<file path="config.mk">
export PLATFORM = asap7
export DESIGN_NAME = swd_host
export DESIGN_NICKNAME = d
export VERILOG_FILES = /design/src/rtl/swd_host.sv
export SDC_FILE = /design/constraint.sdc
export NUM_CORES = 1
export LEC_CHECK = 0
export ABC_CLOCK_PERIOD_IN_PS = 450
export BUFFER_PORTS_ARGS = -buffer_cell BUFx3_ASAP7_75t_R
export CAP_MARGIN = 20
export CORE_ASPECT_RATIO = 0.75
export CORE_MARGIN = 1
export CORE_UTILIZATION = 45
export CORNER = TC
export CTS_CLUSTER_SIZE = 25
export DETAILED_ROUTE_END_ITERATION = 12
export PLACE_DENSITY = 0.61
export SLEW_MARGIN = 5
export SYNTH_ARGS = -nofsm -noshare
export SYNTH_HDL_FRONTEND = slang
export SYNTH_SLANG_ARGS = --single-unit
</file>
<file path="constraint.sdc">
# times in ps, capacitances in fF
create_clock -name fpga_clk -period 450 [get_ports fpga_clk]
set_input_delay 0 -clock fpga_clk [delete_from_list [all_inputs] [get_ports fpga_clk]]
set_output_delay 0 -clock fpga_clk [all_outputs]
set_load 2 [all_outputs]
</file>
<file path="src/rtl/swd_host.sv">
// Serial Wire Debug host: turns request/response handshakes into SWD line
// transfers (request, turnaround, ACK, data) and line resets, each followed by idle bits.
module swd_host #(
    parameter int CLK_DIV  = 4,
    parameter int IDLE_CYC = 2
) (
    input  logic        fpga_clk,
    input  logic        fpga_rst,
    input  logic        req_valid,
    output logic        req_ready,
    input  logic        req_line_reset,
    input  logic        req_apndp,
    input  logic        req_rnw,
    input  logic [1:0]  req_addr,
    input  logic [31:0] req_wdata,
    output logic        rsp_valid,
    output logic [2:0]  rsp_ack,
    output logic [31:0] rsp_rdata,
    output logic        rsp_perr,
    output logic        swclk,
    output logic        swdio_out,
    output logic        swdio_oe,
    input  logic        swdio_in
);

    typedef enum logic [3:0] {
        IDLE,
        LRST,
        REQ,
        TRN1,
        ACK,
        RDATA,
        TRN2,
        WDATA,
        IDLE_BITS
    } state_t;

    localparam logic [8:0] HALF_LAST = 9'(CLK_DIV - 1);
    localparam logic [8:0] BIT_LAST  = 9'(2 * CLK_DIV - 1);
    localparam logic [7:0] IDLE_LAST = 8'(IDLE_CYC - 1);
    localparam state_t     AFTER_OP  = (IDLE_CYC == 0) ? IDLE : IDLE_BITS;

    state_t      state;
    logic [8:0]  div_cnt;
    logic [7:0]  bit_cnt;

    logic        op_lrst;
    logic        op_apndp;
    logic        op_rnw;
    logic [1:0]  op_addr;
    logic [31:0] op_wdata;

    logic [2:0]  ack_sh;
    logic [32:0] rdata_sh;

    logic        ack_ok;
    logic        rd_ok;
    logic [7:0]  req_pkt;
    state_t      nxt_state;
    logic [7:0]  nxt_bit;
    logic        nxt_out;
    logic        nxt_oe;

    assign ack_ok = (ack_sh == 3'b001);
    assign rd_ok  = !op_lrst && ack_ok && op_rnw;

    // Request header as sent on the wire, bit 0 first: start, APnDP, RnW, A2, A3, parity, stop, park.
    assign req_pkt = {1'b1, 1'b0, ^{op_apndp, op_rnw, op_addr}, op_addr[1], op_addr[0],
                      op_rnw, op_apndp, 1'b1};

    // Sequencing of the bit periods: which state and bit index the next bit belongs to.
    always_comb begin
        nxt_state = state;
        nxt_bit   = bit_cnt + 8'd1;
        case (state)
            LRST: begin
                if (bit_cnt == 8'd55) begin
                    nxt_state = AFTER_OP;
                    nxt_bit   = 8'd0;
                end
            end
            REQ: begin
                if (bit_cnt == 8'd7) begin
                    nxt_state = TRN1;
                    nxt_bit   = 8'd0;
                end
            end
            TRN1: begin
                nxt_state = ACK;
                nxt_bit   = 8'd0;
            end
            ACK: begin
                if (bit_cnt == 8'd2) begin
                    nxt_state = (ack_ok && op_rnw) ? RDATA : TRN2;
                    nxt_bit   = 8'd0;
                end
            end
            RDATA: begin
                if (bit_cnt == 8'd32) begin
                    nxt_state = TRN2;
                    nxt_bit   = 8'd0;
                end
            end
            TRN2: begin
                nxt_state = (ack_ok && !op_rnw) ? WDATA : AFTER_OP;
                nxt_bit   = 8'd0;
            end
            WDATA: begin
                if (bit_cnt == 8'd32) begin
                    nxt_state = AFTER_OP;
                    nxt_bit   = 8'd0;
                end
            end
            IDLE_BITS: begin
                if (bit_cnt == IDLE_LAST) begin
                    nxt_state = IDLE;
                    nxt_bit   = 8'd0;
                end
            end
            default: begin
                nxt_state = IDLE;
                nxt_bit   = 8'd0;
            end
        endcase
    end

    // Line drive for the upcoming bit; idle and idle bits hold the line low.
    always_comb begin
        nxt_oe  = 1'b1;
        nxt_out = 1'b0;
        case (nxt_state)
            LRST:                   nxt_out = 1'b1;
            REQ:                    nxt_out = req_pkt[nxt_bit[2:0]];
            TRN1, ACK, RDATA, TRN2: nxt_oe  = 1'b0;
            WDATA:                  nxt_out = (nxt_bit == 8'd32) ? ^op_wdata : op_wdata[nxt_bit[4:0]];
            default:                ;
        endcase
    end

    // Drive changes only at bit starts; the target is sampled just before swclk rises.
    always_ff @(posedge fpga_clk) begin
        if (!fpga_rst) begin
            state     <= IDLE;
            div_cnt   <= 9'd0;
            bit_cnt   <= 8'd0;
            swclk     <= 1'b0;
            swdio_oe  <= 1'b1;
            swdio_out <= 1'b0;
            req_ready <= 1'b1;
            rsp_valid <= 1'b0;
            rsp_ack   <= 3'b000;
            rsp_rdata <= 32'd0;
            rsp_perr  <= 1'b0;
            op_lrst   <= 1'b0;
            op_apndp  <= 1'b0;
            op_rnw    <= 1'b0;
            op_addr   <= 2'd0;
            op_wdata  <= 32'd0;
            ack_sh    <= 3'b000;
            rdata_sh  <= 33'd0;
        end else begin
            rsp_valid <= 1'b0;
            if (state == IDLE) begin
                if (req_valid && req_ready) begin
                    state     <= req_line_reset ? LRST : REQ;
                    req_ready <= 1'b0;
                    op_lrst   <= req_line_reset;
                    op_apndp  <= req_apndp;
                    op_rnw    <= req_rnw;
                    op_addr   <= req_addr;
                    op_wdata  <= req_wdata;
                    div_cnt   <= 9'd0;
                    bit_cnt   <= 8'd0;
                    swdio_oe  <= 1'b1;
                    swdio_out <= 1'b1;
                    ack_sh    <= 3'b000;
                    rdata_sh  <= 33'd0;
                end
            end else if (div_cnt == BIT_LAST) begin
                div_cnt   <= 9'd0;
                swclk     <= 1'b0;
                state     <= nxt_state;
                bit_cnt   <= nxt_bit;
                swdio_oe  <= nxt_oe;
                swdio_out <= nxt_out;
                if (nxt_state == IDLE) begin
                    req_ready <= 1'b1;
                    rsp_valid <= 1'b1;
                    rsp_ack   <= op_lrst ? 3'b000 : ack_sh;
                    rsp_rdata <= rd_ok ? rdata_sh[31:0] : 32'd0;
                    rsp_perr  <= rd_ok & (^rdata_sh);
                end
            end else begin
                div_cnt <= div_cnt + 9'd1;
                if (div_cnt == HALF_LAST) begin
                    swclk <= 1'b1;
                    if (state == ACK) begin
                        ack_sh <= {swdio_in, ack_sh[2:1]};
                    end
                    if (state == RDATA) begin
                        rdata_sh <= {swdio_in, rdata_sh[32:1]};
                    end
                end
            end
        end
    end

endmodule

</file>
# [Yosys cells after proc, flatten, opt, wreduce, memory -nomap -nowiden]
# Cells that the tools add are included.
[totals] register_bits=135 inputBits=41 wordCells=136
[op_classes] addsub=2 magnitude_cmp=2 eq_ne=26 muxes=56 bitwise_logic=4 reduce_logical=28
[ops] operator="2-to-1 mux 33 bit" n=5
[ops] operator="2-to-1 mux 8 bit" n=8
[ops] operator="2-to-1 mux 4 bit" n=10
[ops] operator="one-hot mux 8 bit (5 select lines)" n=1
[ops] operator="XOR reduction 33 bit" n=1
[ops] operator="== test 4 x 3 -> 1 bit (second input constant)" n=8
[ops] operator="2-to-1 mux 32 bit" n=1
[ops] operator="one-hot mux 4 bit (8 select lines)" n=1
[ops] operator="XOR reduction 32 bit" n=1
[ops] operator="2-to-1 mux 9 bit" n=3
[ops] operator="== test 8 x 6 -> 1 bit (second input constant)" n=3
[ops] operator="2-to-1 mux 3 bit" n=6
[ops] operator="== test 4 x 2 -> 1 bit (second input constant)" n=4
[ops] operator="2-to-1 mux 1 bit" n=16
[ops] operator="nonzero test 2 bit" n=6
[ops] operator="adder 9 x 1 -> 9 bit (second input constant)" n=1
[ops] operator="== test 9 x 2 -> 1 bit (second input constant)" n=1
[ops] operator="== test 9 x 3 -> 1 bit (second input constant)" n=1
[ops] operator="adder 8 x 1 -> 8 bit (second input constant)" n=1
[ops] operator="== test 4 x 1 -> 1 bit (second input constant)" n=2
[ops] operator="== test 8 x 1 -> 1 bit (second input constant)" n=1
[ops] operator="== test 8 x 2 -> 1 bit (second input constant)" n=1
[ops] operator="== test 8 x 3 -> 1 bit (second input constant)" n=1
[ops] operator="logical NOT 4 bit" n=2
[ops] operator="other kinds (21)" n=33

# [Longest topological paths before layout]
# Gate-level depths: netlist (run 1).
[logic_depth] word_depth=10 mapped_depth=12

# [Worst setup path after synthesis (run 1)]
# Ideal clock, no wire load.
[synth_path] path_type="register -> register" startpoint="register bit_cnt[3]" endpoint="register rsp_rdata[3]" setup_time_ps=20.1 t_arrival_ps=409.5 t_required_ps=429.9 slack_ps=20.4 stages_incl_launch_ff=11 path_buffers=2 path_cell_list="DFFHQNx1 NAND3x1 OR5x1 AO32x1 OR3x1 OR5x1 OR2x2 OR3x1 BUFx6f BUFx12f OAI22x1"
[synth_via] elab_chain_cells=5
[synth_lines] element="start: declaration" line_no="45" source="logic [7:0] bit_cnt;"
[synth_lines] element="start signal: assignment" line_no="183" source="bit_cnt <= nxt_bit;"
[synth_lines] element="== test 8 x 1 -> 1 bit, or another cell as far along" line_no="115" source="if (bit_cnt == IDLE_LAST) begin"
[synth_lines] element="2-to-1 mux 4 bit, or another cell as far along" line_no="115"
[synth_lines] element="one-hot mux 4 bit (8 select lines) (*)" line_no="75" source="case (state)"
[synth_lines] element="logical NOT 4 bit (*)" line_no="186" source="if (nxt_state == IDLE) begin"
[synth_lines] element="AND reduction 3 bit (no source line) (*)"
[synth_lines] element="end signal: assignment" line_no="190" source="rsp_rdata <= rd_ok ? rdata_sh[31:0] : 32'd0;"
[synth_lines] element="end: declaration" line_no="18" source="output logic [31:0] rsp_rdata,"
# Mark *: on every way between the ends. The rest lies on a longest branch, timed or not.
# A chain may end at the register's enable or synchronous reset.

# [Worst setup path in the final report (run 1)]
[layout_path] startpoint="register bit_cnt[6]" endpoint="register swdio_out"
[layout_via] elab_chain_cells=9
[layout_lines] element="== test 8 x 6 -> 1 bit, or another cell as far along" line_no="77" source="if (bit_cnt == 8'd55) begin"
[layout_lines] element="2-to-1 mux 8 bit (on tied branches)"
[layout_lines] element="one-hot mux 8 bit (5 select lines)" line_no="75"
[layout_lines] element="binary-select mux 1 bit (select 5 bit)" line_no="135" source="WDATA: nxt_out = (nxt_bit == 8'd32) ? ^op_wdata : op_wdata[nxt_bit[4:0]];"
[layout_lines] element="2-to-1 mux 1 bit (implied by the code)" line_no="135"
[layout_lines] element="2-to-1 mux 1 bit" line_no="135"
[layout_lines] element="one-hot mux 1 bit (3 select lines) (*)" line_no="131" source="case (nxt_state)"
[layout_lines] element="2-to-1 mux 1 bit (*)" line_no="179" source="end else if (div_cnt == BIT_LAST) begin"
[layout_lines] element="2-to-1 mux 1 bit (*)" line_no="163" source="if (state == IDLE) begin"
[layout_lines] element="end signal: assignment" line_no="185" source="swdio_out <= nxt_out;"
[layout_lines] element="end: declaration" line_no="21" source="output logic swdio_out,"
# Mark *: on every way between the ends. The rest lies on a longest branch, timed or not. The select of a mux whose other input is x is not followed.

==> summary.md, run 1 <==
| Metric | Value |
|---|---|
| Post-synthesis simple-gate area fraction | `0.191` |
| Post-Syn Nets | `809` |
| Synth area leaders | `DFFHQNx1 37%, XNOR2x2 9.2%, OA211x2 6.8%` |
| Hold_sp | `fpga_rst` |
| Final instance area | `131 µm²` |
| DRC violations left | `0` |
| Reg-to-reg startpoint | `bit_cnt[6]` |
| Wl on M2 | `983 µm` |
| Clock transition at path regs | `16 ps` |
| Yosys reg bits | `135` |
| Finished Layout Cells | `1119` |
| Clock Latency Late Sink | `85 ps` |
| DRT iter0 DRCs | `170` |
| Pleak | `129 nW` |
| Mapped Area | `105 µm²` |
| Fillers | `1212` |
| Adder-Cell Fraction of Synth Area | `0.00125` |
| CP Capture Type | `flip-flop` |
| Ratio of routed vias to standard cells | `7.25` |
| Arr. time, crit path | `502 ps` |
| Routed wire length | `2300 µm` |
| DR top layer | `M5` |
| Max IR drop VDD | `6.59 mV` |
| Commonest cells in the netlist | `135 x DFFHQNx1, 75 x INVx1, 61 x OA211x2` |
| # H-tree levels | `4` |
| Fin util | `0.576` |
| Type of origin of the critical path | `flip-flop` |
| Grt ovf | `0` |
| Ys async rst share | `0` |
| Synth top area share | `0.374` |
| Post-route minimum period | `435 ps` |
| Port Buffers | `81` |
| Mapped Avg Cell Area | `0.137 µm²` |
| Hold crit path type | `input port to flip-flop` |
| Largest family of logic cells by synthesized area | `compound AO/OA/AOI/OAI gates` |
| Synth Flop Type | `DFFHQNx1` |
| Root buffer cell | `BUFx4` |
| Final ANT Viol Nets | `0` |
| Fin nets | `1051` |
| Die height | `15.2 µm` |
| Via count | `8114` |
| Proportion of layout cells with a drive suffix above 1 | `0.508` |
| M4 WL | `208 µm` |
| Max FO, Critical Path | `8` |
| Max cap viols | `0` |
| Row count | `48` |
| Critical path class | `flip-flop to flip-flop` |
| Top Ports | `82` |
| Post-Route Setup TNS | `0 ps` |
| Die area | `299 µm²` |
| Status | `finished clean` |
| Setup violations, final | `0` |
| Final period utilization | `0.966` |
| Power Density | `13900 nW/µm²` |
| CTS tree | `done` |
| Worst slew pin tran | `158 ps` |
| Total chip power | `1.82 mW` |
| Vias in the first global route | `7653` |
| Crit path launch | `bit_cnt[6]` |
| First-pass detailed-route iteration total | `4` |
| Final Max Slew Viols | `0` |
| Post-Synthesis Cells | `768` |
| Total CTS buffers | `17` |
| Antenna Cells | `0` |
| First-pass GRT wire length | `3680 µm` |
| Compound-gate portion of the synthesized area | `0.252` |
| Pin count of the biggest net entering global routing | `65` |
| Achievable Freq | `2300 MHz` |
| Synth warn | `1` |
| Sink Count | `135` |
| Cell with the most instances after synthesis | `DFFHQNx1` |
| Post-synthesis sequential area ratio | `0.374` |
| Final hold violations | `0` |
| Per-cell routed wire length | `2.05 µm` |
| Worst Clk Skew | `6.28 ps` |
| Required time of the critical path | `518 ps` |
| Area growth syn-to-layout | `25.0%` |
| Leading area contributor after synthesis | `DFFHQNx1` |
| Bufs on Longest Clock Path | `2` |
| XOR/XNOR share of the synthesized area | `0.110` |
| RSZ-0062 raised after global routing | `no` |
| Post-Place Cell Area | `114 µm²` |
| GP Congestion | `0.600` |
| Cells after DPL | `930` |
| Dpl hpwl | `1540 µm` |
| Global-route usage over all layers | `0.0945` |
| Die Span X | `19.7 µm` |
| Relative slew slack | `0.506` |
| Synth unique cells | `37` |
| Initial Util | `0.461` |
| M3 wire length | `1050 µm` |
| Area of the core | `228 µm²` |
[layer usage]
| metal | vias to the layer above | global-route usage |
|---|---|---|
| M7 | - | 0 |
| M6 | 0 | 0 |
| M5 | 0 | 0.0224 |
| M4 | 75 | 0.0304 |
| M3 | 443 | 0.176 |
| M2 | 4420 | 0.232 |
| M1 | 3176 | - |
[through the flow]
step / hold slack (ps) / setup WS (ps)
after floorplan: 19.4 / 20.4
final: 9.38 / 15.5
after global routing: 5.01 / 5.21
after CTS: 0.140 / 9.59
after global placement: 34.4 / 21.9
after detailed placement: 34.5 / 13.4
[worst max-delay path, cell delays in order, from the launching register on]
cell,delay (ps)
DFFHQNx1,66
NAND3x1,23
BUFx3,28
OR5x1,57
AO221x2,51
OA21x2,41
OA211x2,44
OR4x1,37
AO22x1,31
AND5x1,24
AOI211x1,14
[what timing repair did]
item	in CTS	in global routing
setup buffers	0	1
endpoints found under the hold margin	57	2
hold buffers	154	2
resized for setup	0	1
setup endpoints to repair	0	26
[where the power goes]
| part | total [mW] | internal [mW] | switching (mW) |
|---|---|---|---|
| clock | 0.372 | 0.204 | 0.168 |
| combinational | 0.941 | 0.498 | 0.443 |
| sequential | 0.509 | 0.450 | 0.0595 |
| total | 1.82 | 1.15 | 0.670 |
[layout make-up]
type	count	area, µm²	area share
Clock inverter	13	1.97	0.0150
Sequential cell	135	39.4	0.300
Timing Repair Buffer	271	21.7	0.165
Inverter	75	3.30	0.0251
Tap cell	96	2.80	0.0213
Multi-Input combinational cell	510	58.3	0.443
Clock buffer	19	4.01	0.0305
[layout by cell type, fill, tap and decap left out, types with 36 or more instances in the layout]
cell / count
INVx1: 74
NOR2x1: 42
OAI22x1: 36
OR3x1: 48
BUFx2: 156
NAND2x1: 48
OA21x2: 45
XNOR2x2: 60
OA211x2: 61
DFFHQNx1: 135
BUFx3: 111
[cells by family (layout without fill, tap and decap cells)]
kind of cell,count (synthesis),count (layout)
AO/OA/AOI/OAI,218,218
adder cells (fa/ha/maj),1,1
XOR/XNOR,72,72
buffers and inverters,123,378
flip-flops,135,135
AND/OR/NAND/NOR,219,219
[worst paths after layout]
path | to | slack (ps) | cells past startpoint
hold / removal | div_cnt[8] | 9 | 3
setup reg to reg | swdio_out | 15 | 10
setup / recovery | swdio_out | 15 | 10
hold reg to reg | rsp_rdata[29] | 52 | 1
[state kept, by name, summed over array words and instances, names as in the netlist, 2 cells and up]
register   flops
state          4
div_cnt        9
rdata_sh      33
rsp_ack        3
op_addr        2
ack_sh         3
rsp_rdata     32
bit_cnt        8
op_wdata      32
Note: power is estimated with default switching activity, not from simulation.
==> run 2, diff against run 1 <==
Settings changed: CORE_MARGIN 1 to 1.5.
==> summary.md, run 2 (same netlist as run 1, synthesis figures left out) <==
| Metric | Value |
|---|---|
| Clock Latency Late Sink | `85 ps` |
| Most frequent cells in the layout | `156 x BUFx2, 134 x DFFHQNx1, 113 x BUFx3, 74 x INVx1, 61 x OA211x2` |
| Required time of the critical path | `514 ps` |
| Post-route minimum period | `437 ps` |
| Die height | `16.2 µm` |
| Die Span X | `20.7 µm` |
| Global-route usage over all layers | `0.0838` |
| R2r endpoint | `rsp_rdata[16]` |
| Status | `finished clean` |
| Relative slew slack | `0.505` |
| Final Max Slew Viols | `0` |
| Most common cell after layout, fill and taps aside | `BUFx2` |
| Largest regs | `rdata_sh (33), op_wdata (32), rsp_rdata (32)` |
| Total chip power | `1.90 mW` |
| Area of the core | `228 µm²` |
| Hold worst-path end | `op_lrst` |
| RSZ-0062 raised after global routing | `no` |
| Area of the multi-input gates | `58.3 µm²` |
| Power Density | `14400 nW/µm²` |
| Initial Util | `0.461` |
| Pin count of the biggest net entering global routing | `70` |
| Grt ovf | `0` |
| Fin nets | `1052` |
| Register area | `39.4 µm²` |
| Worst setup margin | `12.8 ps` |
| Sink Count | `135` |
| Vias in the first global route | `7617` |
| FF-to-FF path depth | `9` |
| Hold crit path type | `input port to flip-flop` |
| Area growth syn-to-layout | `25.5%` |
| Clock transition at path regs | `16 ps` |
| Worst slew pin tran | `159 ps` |
| Max IR drop VDD | `6.89 mV` |
| Fillers | `1148` |
| Proportion of layout cells with a drive suffix above 1 | `0.509` |
| Port Buffers | `81` |
| Achievable Freq | `2290 MHz` |
| Worst Clk Skew | `5.89 ps` |
| First-pass GRT wire length | `3710 µm` |
| Crit path launch | `bit_cnt[6]` |
| Top reg by flops | `rdata_sh` |
| Via count | `8051` |
| Max FO, Critical Path | `21` |
| Setup violations, final | `0` |
| Place WS | `13.6 ps` |
| Type of origin of the critical path | `flip-flop` |
| Per-cell routed wire length | `2.05 µm` |
| Arr. time, crit path | `501 ps` |
| Max FFs per register | `33` |
| Hold Path Depth | `5` |
| DRC violations left | `0` |
| Antenna Cells | `0` |
| Hold_sp | `req_line_reset` |
| First-pass detailed-route iteration total | `4` |
| Top Ports | `82` |
| Reg-to-reg startpoint | `bit_cnt[6]` |
| Dpl hpwl | `1550 µm` |
| GP Congestion | `0.591` |
| Post-Route Setup TNS | `0 ps` |
| Total CTS buffers | `17` |
| # H-tree levels | `4` |
| Pleak | `131 nW` |
| Root buffer cell | `BUFx4` |
| CP Capture Type | `flip-flop` |
| Final hold violations | `0` |
| Ratio of routed vias to standard cells | `7.19` |
| CTS tree | `done` |
| FF-to-FF setup slack | `13 ps` |
| DRT iter0 DRCs | `210` |
| Critical path class | `flip-flop to flip-flop` |
| Die area | `335 µm²` |
| Routed wire length | `2300 µm` |
| Final ANT Viol Nets | `0` |
| Bufs on Longest Clock Path | `2` |
| Max cap viols | `0` |
| Row count | `48` |
| Final period utilization | `0.972` |
-- run 2: changes by cell type in the layout (fill, tap and decap cells not counted), moves of 2 or more --
cell          before  now
INVx3              4    1
CKINVDCx6p67       2    0
BUFx4f             0    2
BUFx24             1    4
BUFx3            111  113
-- run 2: routing by layer --
metal	GRT usage	wire length (µm)	up-vias
M1	-	-	3178
M2	0.206	986	4347
M3	0.153	1020	451
M4	0.0305	230	75
M5	0.0194	58	0
M6	0	0	0
M7	0	0	-
-- run 2: how the worst max path moves through the flow --
stage                               end  slack (ps)  cells past startpoint
final                     rsp_rdata[16]          13                      9
after global routing      rsp_rdata[15]           2                      9
after CTS                  rsp_rdata[6]           8                      9
after detailed placement   rsp_rdata[6]          14                      9
after global placement     rsp_rdata[7]          19                      9
after floorplan            rsp_rdata[3]          20                     10
-- run 2: cell type report --
cell class              instances  share of cell area
flip-flops and latches        135               0.298
well taps                      96              0.0212
multi-input cells             510               0.441
clock buffers                  25              0.0436
inverters                      75              0.0250
clock inverters                 7             0.00552
repair buffers                272               0.165
-- run 2: where the power goes --
group	internal, mW	total [mW]	switching (mW)
logic	0.507	0.949	0.442
clock network	0.280	0.438	0.158
registers	0.450	0.509	0.0587
-- run 2: repair_timing --
action	CTS	global route
hold buffers	156	0
setup buffers	0	4
gates resized for setup	0	1
setup endpoints to repair	0	24
hold endpoints to repair	59	0
-- run 2: metrics by stage --
stage	instance area (µm²)	cells	hold WS (ps)	utilization
after global routing	132	1120	0.360	0.578
after CTS	132	1116	0.0658	0.577
after global placement	114	928	34.4	0.499
final	132	1120	4.30	0.578
after detailed placement	114	928	34.5	0.499
after floorplan	105	768	19.4	-
-- run 2: worst max-delay path, stage by stage (launching register included) --
cell and delay, ps:
DFFHQNx1 63, NAND3x1 22, OR5x1 63, AO32x1 44, OR3x1 35, OR5x1 62, OR2x2 32, OR3x1 35
BUFx6f 29, OAI22x1 21
==> run 3, diff against run 2 <==
Settings changed: PLACE_DENSITY 0.61 to 0.62.
==> summary.md, run 3 (same netlist as run 1, synthesis figures left out) <==
| Metric | Value |
|---|---|
| Status | `finished clean` |
| Routed wire length | `2300 µm` |
| Die area | `335 µm²` |
| Required time of the critical path | `518 ps` |
| Worst path buffer plus inverter count | `1` |
| Total chip power | `1.87 mW` |
| Switch Pwr | `676 µW` |
| Vias in the first global route | `7421` |
| CP Capture Type | `flip-flop` |
| Area growth syn-to-layout | `25.3%` |
| Slowest CP cell | `DFFHQNx1` |
| Grt ovf | `0` |
| Per-cell routed wire length | `2.07 µm` |
| Clock Latency Late Sink | `88 ps` |
| Pin count of the biggest net entering global routing | `70` |
| Max FO, Critical Path | `12` |
| Achievable Freq | `2280 MHz` |
| RSZ-0062 raised after global routing | `no` |
| Die Span X | `20.7 µm` |
| Post-Route Setup TNS | `0 ps` |
| Top reg by flops | `rdata_sh` |
| Worst slew pin tran | `158 ps` |
| GP Congestion | `0.590` |
| Setup violations, final | `0` |
| Post-Place Cell Area | `113 µm²` |
| Max IR drop VDD | `5.45 mV` |
| Final hold violations | `0` |
| Max FFs per register | `33` |
| Cells after DPL | `916` |
| Ratio of routed vias to standard cells | `7.31` |
| Max cap viols | `0` |
| First-pass GRT wire length | `3660 µm` |
| CTS tree | `done` |
| Initial Util | `0.461` |
| Die height | `16.2 µm` |
| Via count | `8091` |
| # H-tree levels | `4` |
| Critical path's top delay family | `simple AND/OR/NAND/NOR gates` |
| Relative slew slack | `0.506` |
| Fin nets | `1039` |
| Row count | `48` |
| Hold crit path type | `input port to flip-flop` |
| Most common cell after layout, fill and taps aside | `BUFx2` |
| First-pass detailed-route iteration total | `4` |
| Final ANT Viol Nets | `0` |
| Clock power share | `0.227` |
| Power Density | `14200 nW/µm²` |
| Worst Clk Skew | `9.76 ps` |
| Antenna Cells | `0` |
| Total CTS buffers | `17` |
| Worst path cell trace | `OR3x1 > OR4x1 > AND3x1 > OR4x1 > OR5x1 > OR2x2 > OR3x1 > BUFx3 > OAI22x1` |
| Dpl hpwl | `1530 µm` |
| Sequential Power Share | `0.277` |
| Global-route usage over all layers | `0.0822` |
| DRT iter0 DRCs | `204` |
| Internal Power | `1.19 mW` |
| Largest stage delay, worst path | `76 ps` |
| Largest regs | `rdata_sh (33), op_wdata (32), rsp_rdata (32)` |
| Worst setup margin | `12.0 ps` |
| Pleak | `129 nW` |
| WHS | `3.31 ps` |
| Fin util | `0.578` |
| Fillers | `1113` |
| Port Buffers | `81` |
| Top Ports | `82` |
| Place WS | `15.3 ps` |
| Comb power frac | `0.495` |
| Bufs on Longest Clock Path | `2` |
| Proportion of layout cells with a drive suffix above 1 | `0.502` |
| Critical path class | `flip-flop to flip-flop` |
| Arr. time, crit path | `506 ps` |
| Root buffer cell | `BUFx4` |
| Post-route minimum period | `438 ps` |
| DRC violations left | `0` |
| Final period utilization | `0.973` |
| Clock transition at path regs | `17 ps` |
| Type of origin of the critical path | `flip-flop` |
| Sink Count | `135` |
| Final instance area | `132 µm²` |
| Sw Ratio | `0.362` |
| Final Max Slew Viols | `0` |
| Finished Layout Cells | `1107` |
| Area of the core | `228 µm²` |
| Most frequent cells in the layout | `156 x BUFx2, 135 x DFFHQNx1, 99 x BUFx3, 74 x INVx1, 61 x OA211x2` |
[run 3: changes by cell type in the layout (fill, tap and decap cells not counted), sizes merged]
cell,previous run,this run
INV,82,81
CKINVDC,0,5
BUF,297,280
[run 3: final cells by class]
| cell class | instances | area (µm²) | area share |
|---|---|---|---|
| clock buffers | 21 | 4.88 | 0.0371 |
| clock inverters | 11 | 2.38 | 0.0180 |
| inverters | 75 | 3.30 | 0.0250 |
| multi-input cells | 510 | 58.4 | 0.443 |
| flip-flops and latches | 135 | 39.4 | 0.299 |
| well taps | 96 | 2.80 | 0.0212 |
| repair buffers | 259 | 20.7 | 0.157 |
[run 3: worst register-to-register path, stage delays in order (launching register included)]
cell      delay, ps
DFFHQNx1         76
OR3x1            53
OR4x1            51
AND3x1           28
OR4x1            44
OR5x1            45
OR2x2            28
OR3x1            36
BUFx3            34
OAI22x1          29
[run 3: power groups by stage]
stage / registers (mW) / logic, mW / clock network (mW)
final: 0.518 / 0.925 / 0.425
after global routing: 0.521 / 0.965 / 0.441
after CTS: 0.518 / 0.916 / 0.428
after detailed placement: 0.530 / 0.856 / 0
after global placement: 0.530 / 0.850 / 0
after floorplan: 0.509 / 0.783 / 0
[run 3: repair_timing]
| item | in CTS | in global routing |
|---|---|---|
| setup buffers | 0 | 3 |
| endpoints found under the setup margin | 0 | 26 |
| hold buffers | 155 | 1 |
| resized for setup | 0 | 1 |
| endpoints found under the hold margin | 58 | 1 |
[run 3: path summary, 6_finish.rpt]
check | start | end | slack (ps) | depth (start not counted)
worst max-delay path | bit_cnt[1] | rsp_rdata[8] | 12 | 9
worst min-delay path | fpga_rst | div_cnt[8] | 3 | 3
worst max register to register | bit_cnt[1] | rsp_rdata[8] | 12 | 9
worst min register to register | rsp_rdata[29] | rsp_rdata[29] | 52 | 1
[run 3: per-layer routing]
| layer | vias up | wire (µm) | track usage |
|---|---|---|---|
| M7 | - | 1 | 0 |
| M6 | 4 | 0 | 0 |
| M5 | 4 | 71 | 0.0211 |
| M4 | 89 | 224 | 0.0286 |
| M3 | 490 | 1010 | 0.148 |
| M2 | 4353 | 984 | 0.204 |
| M1 | 3151 | - | - |
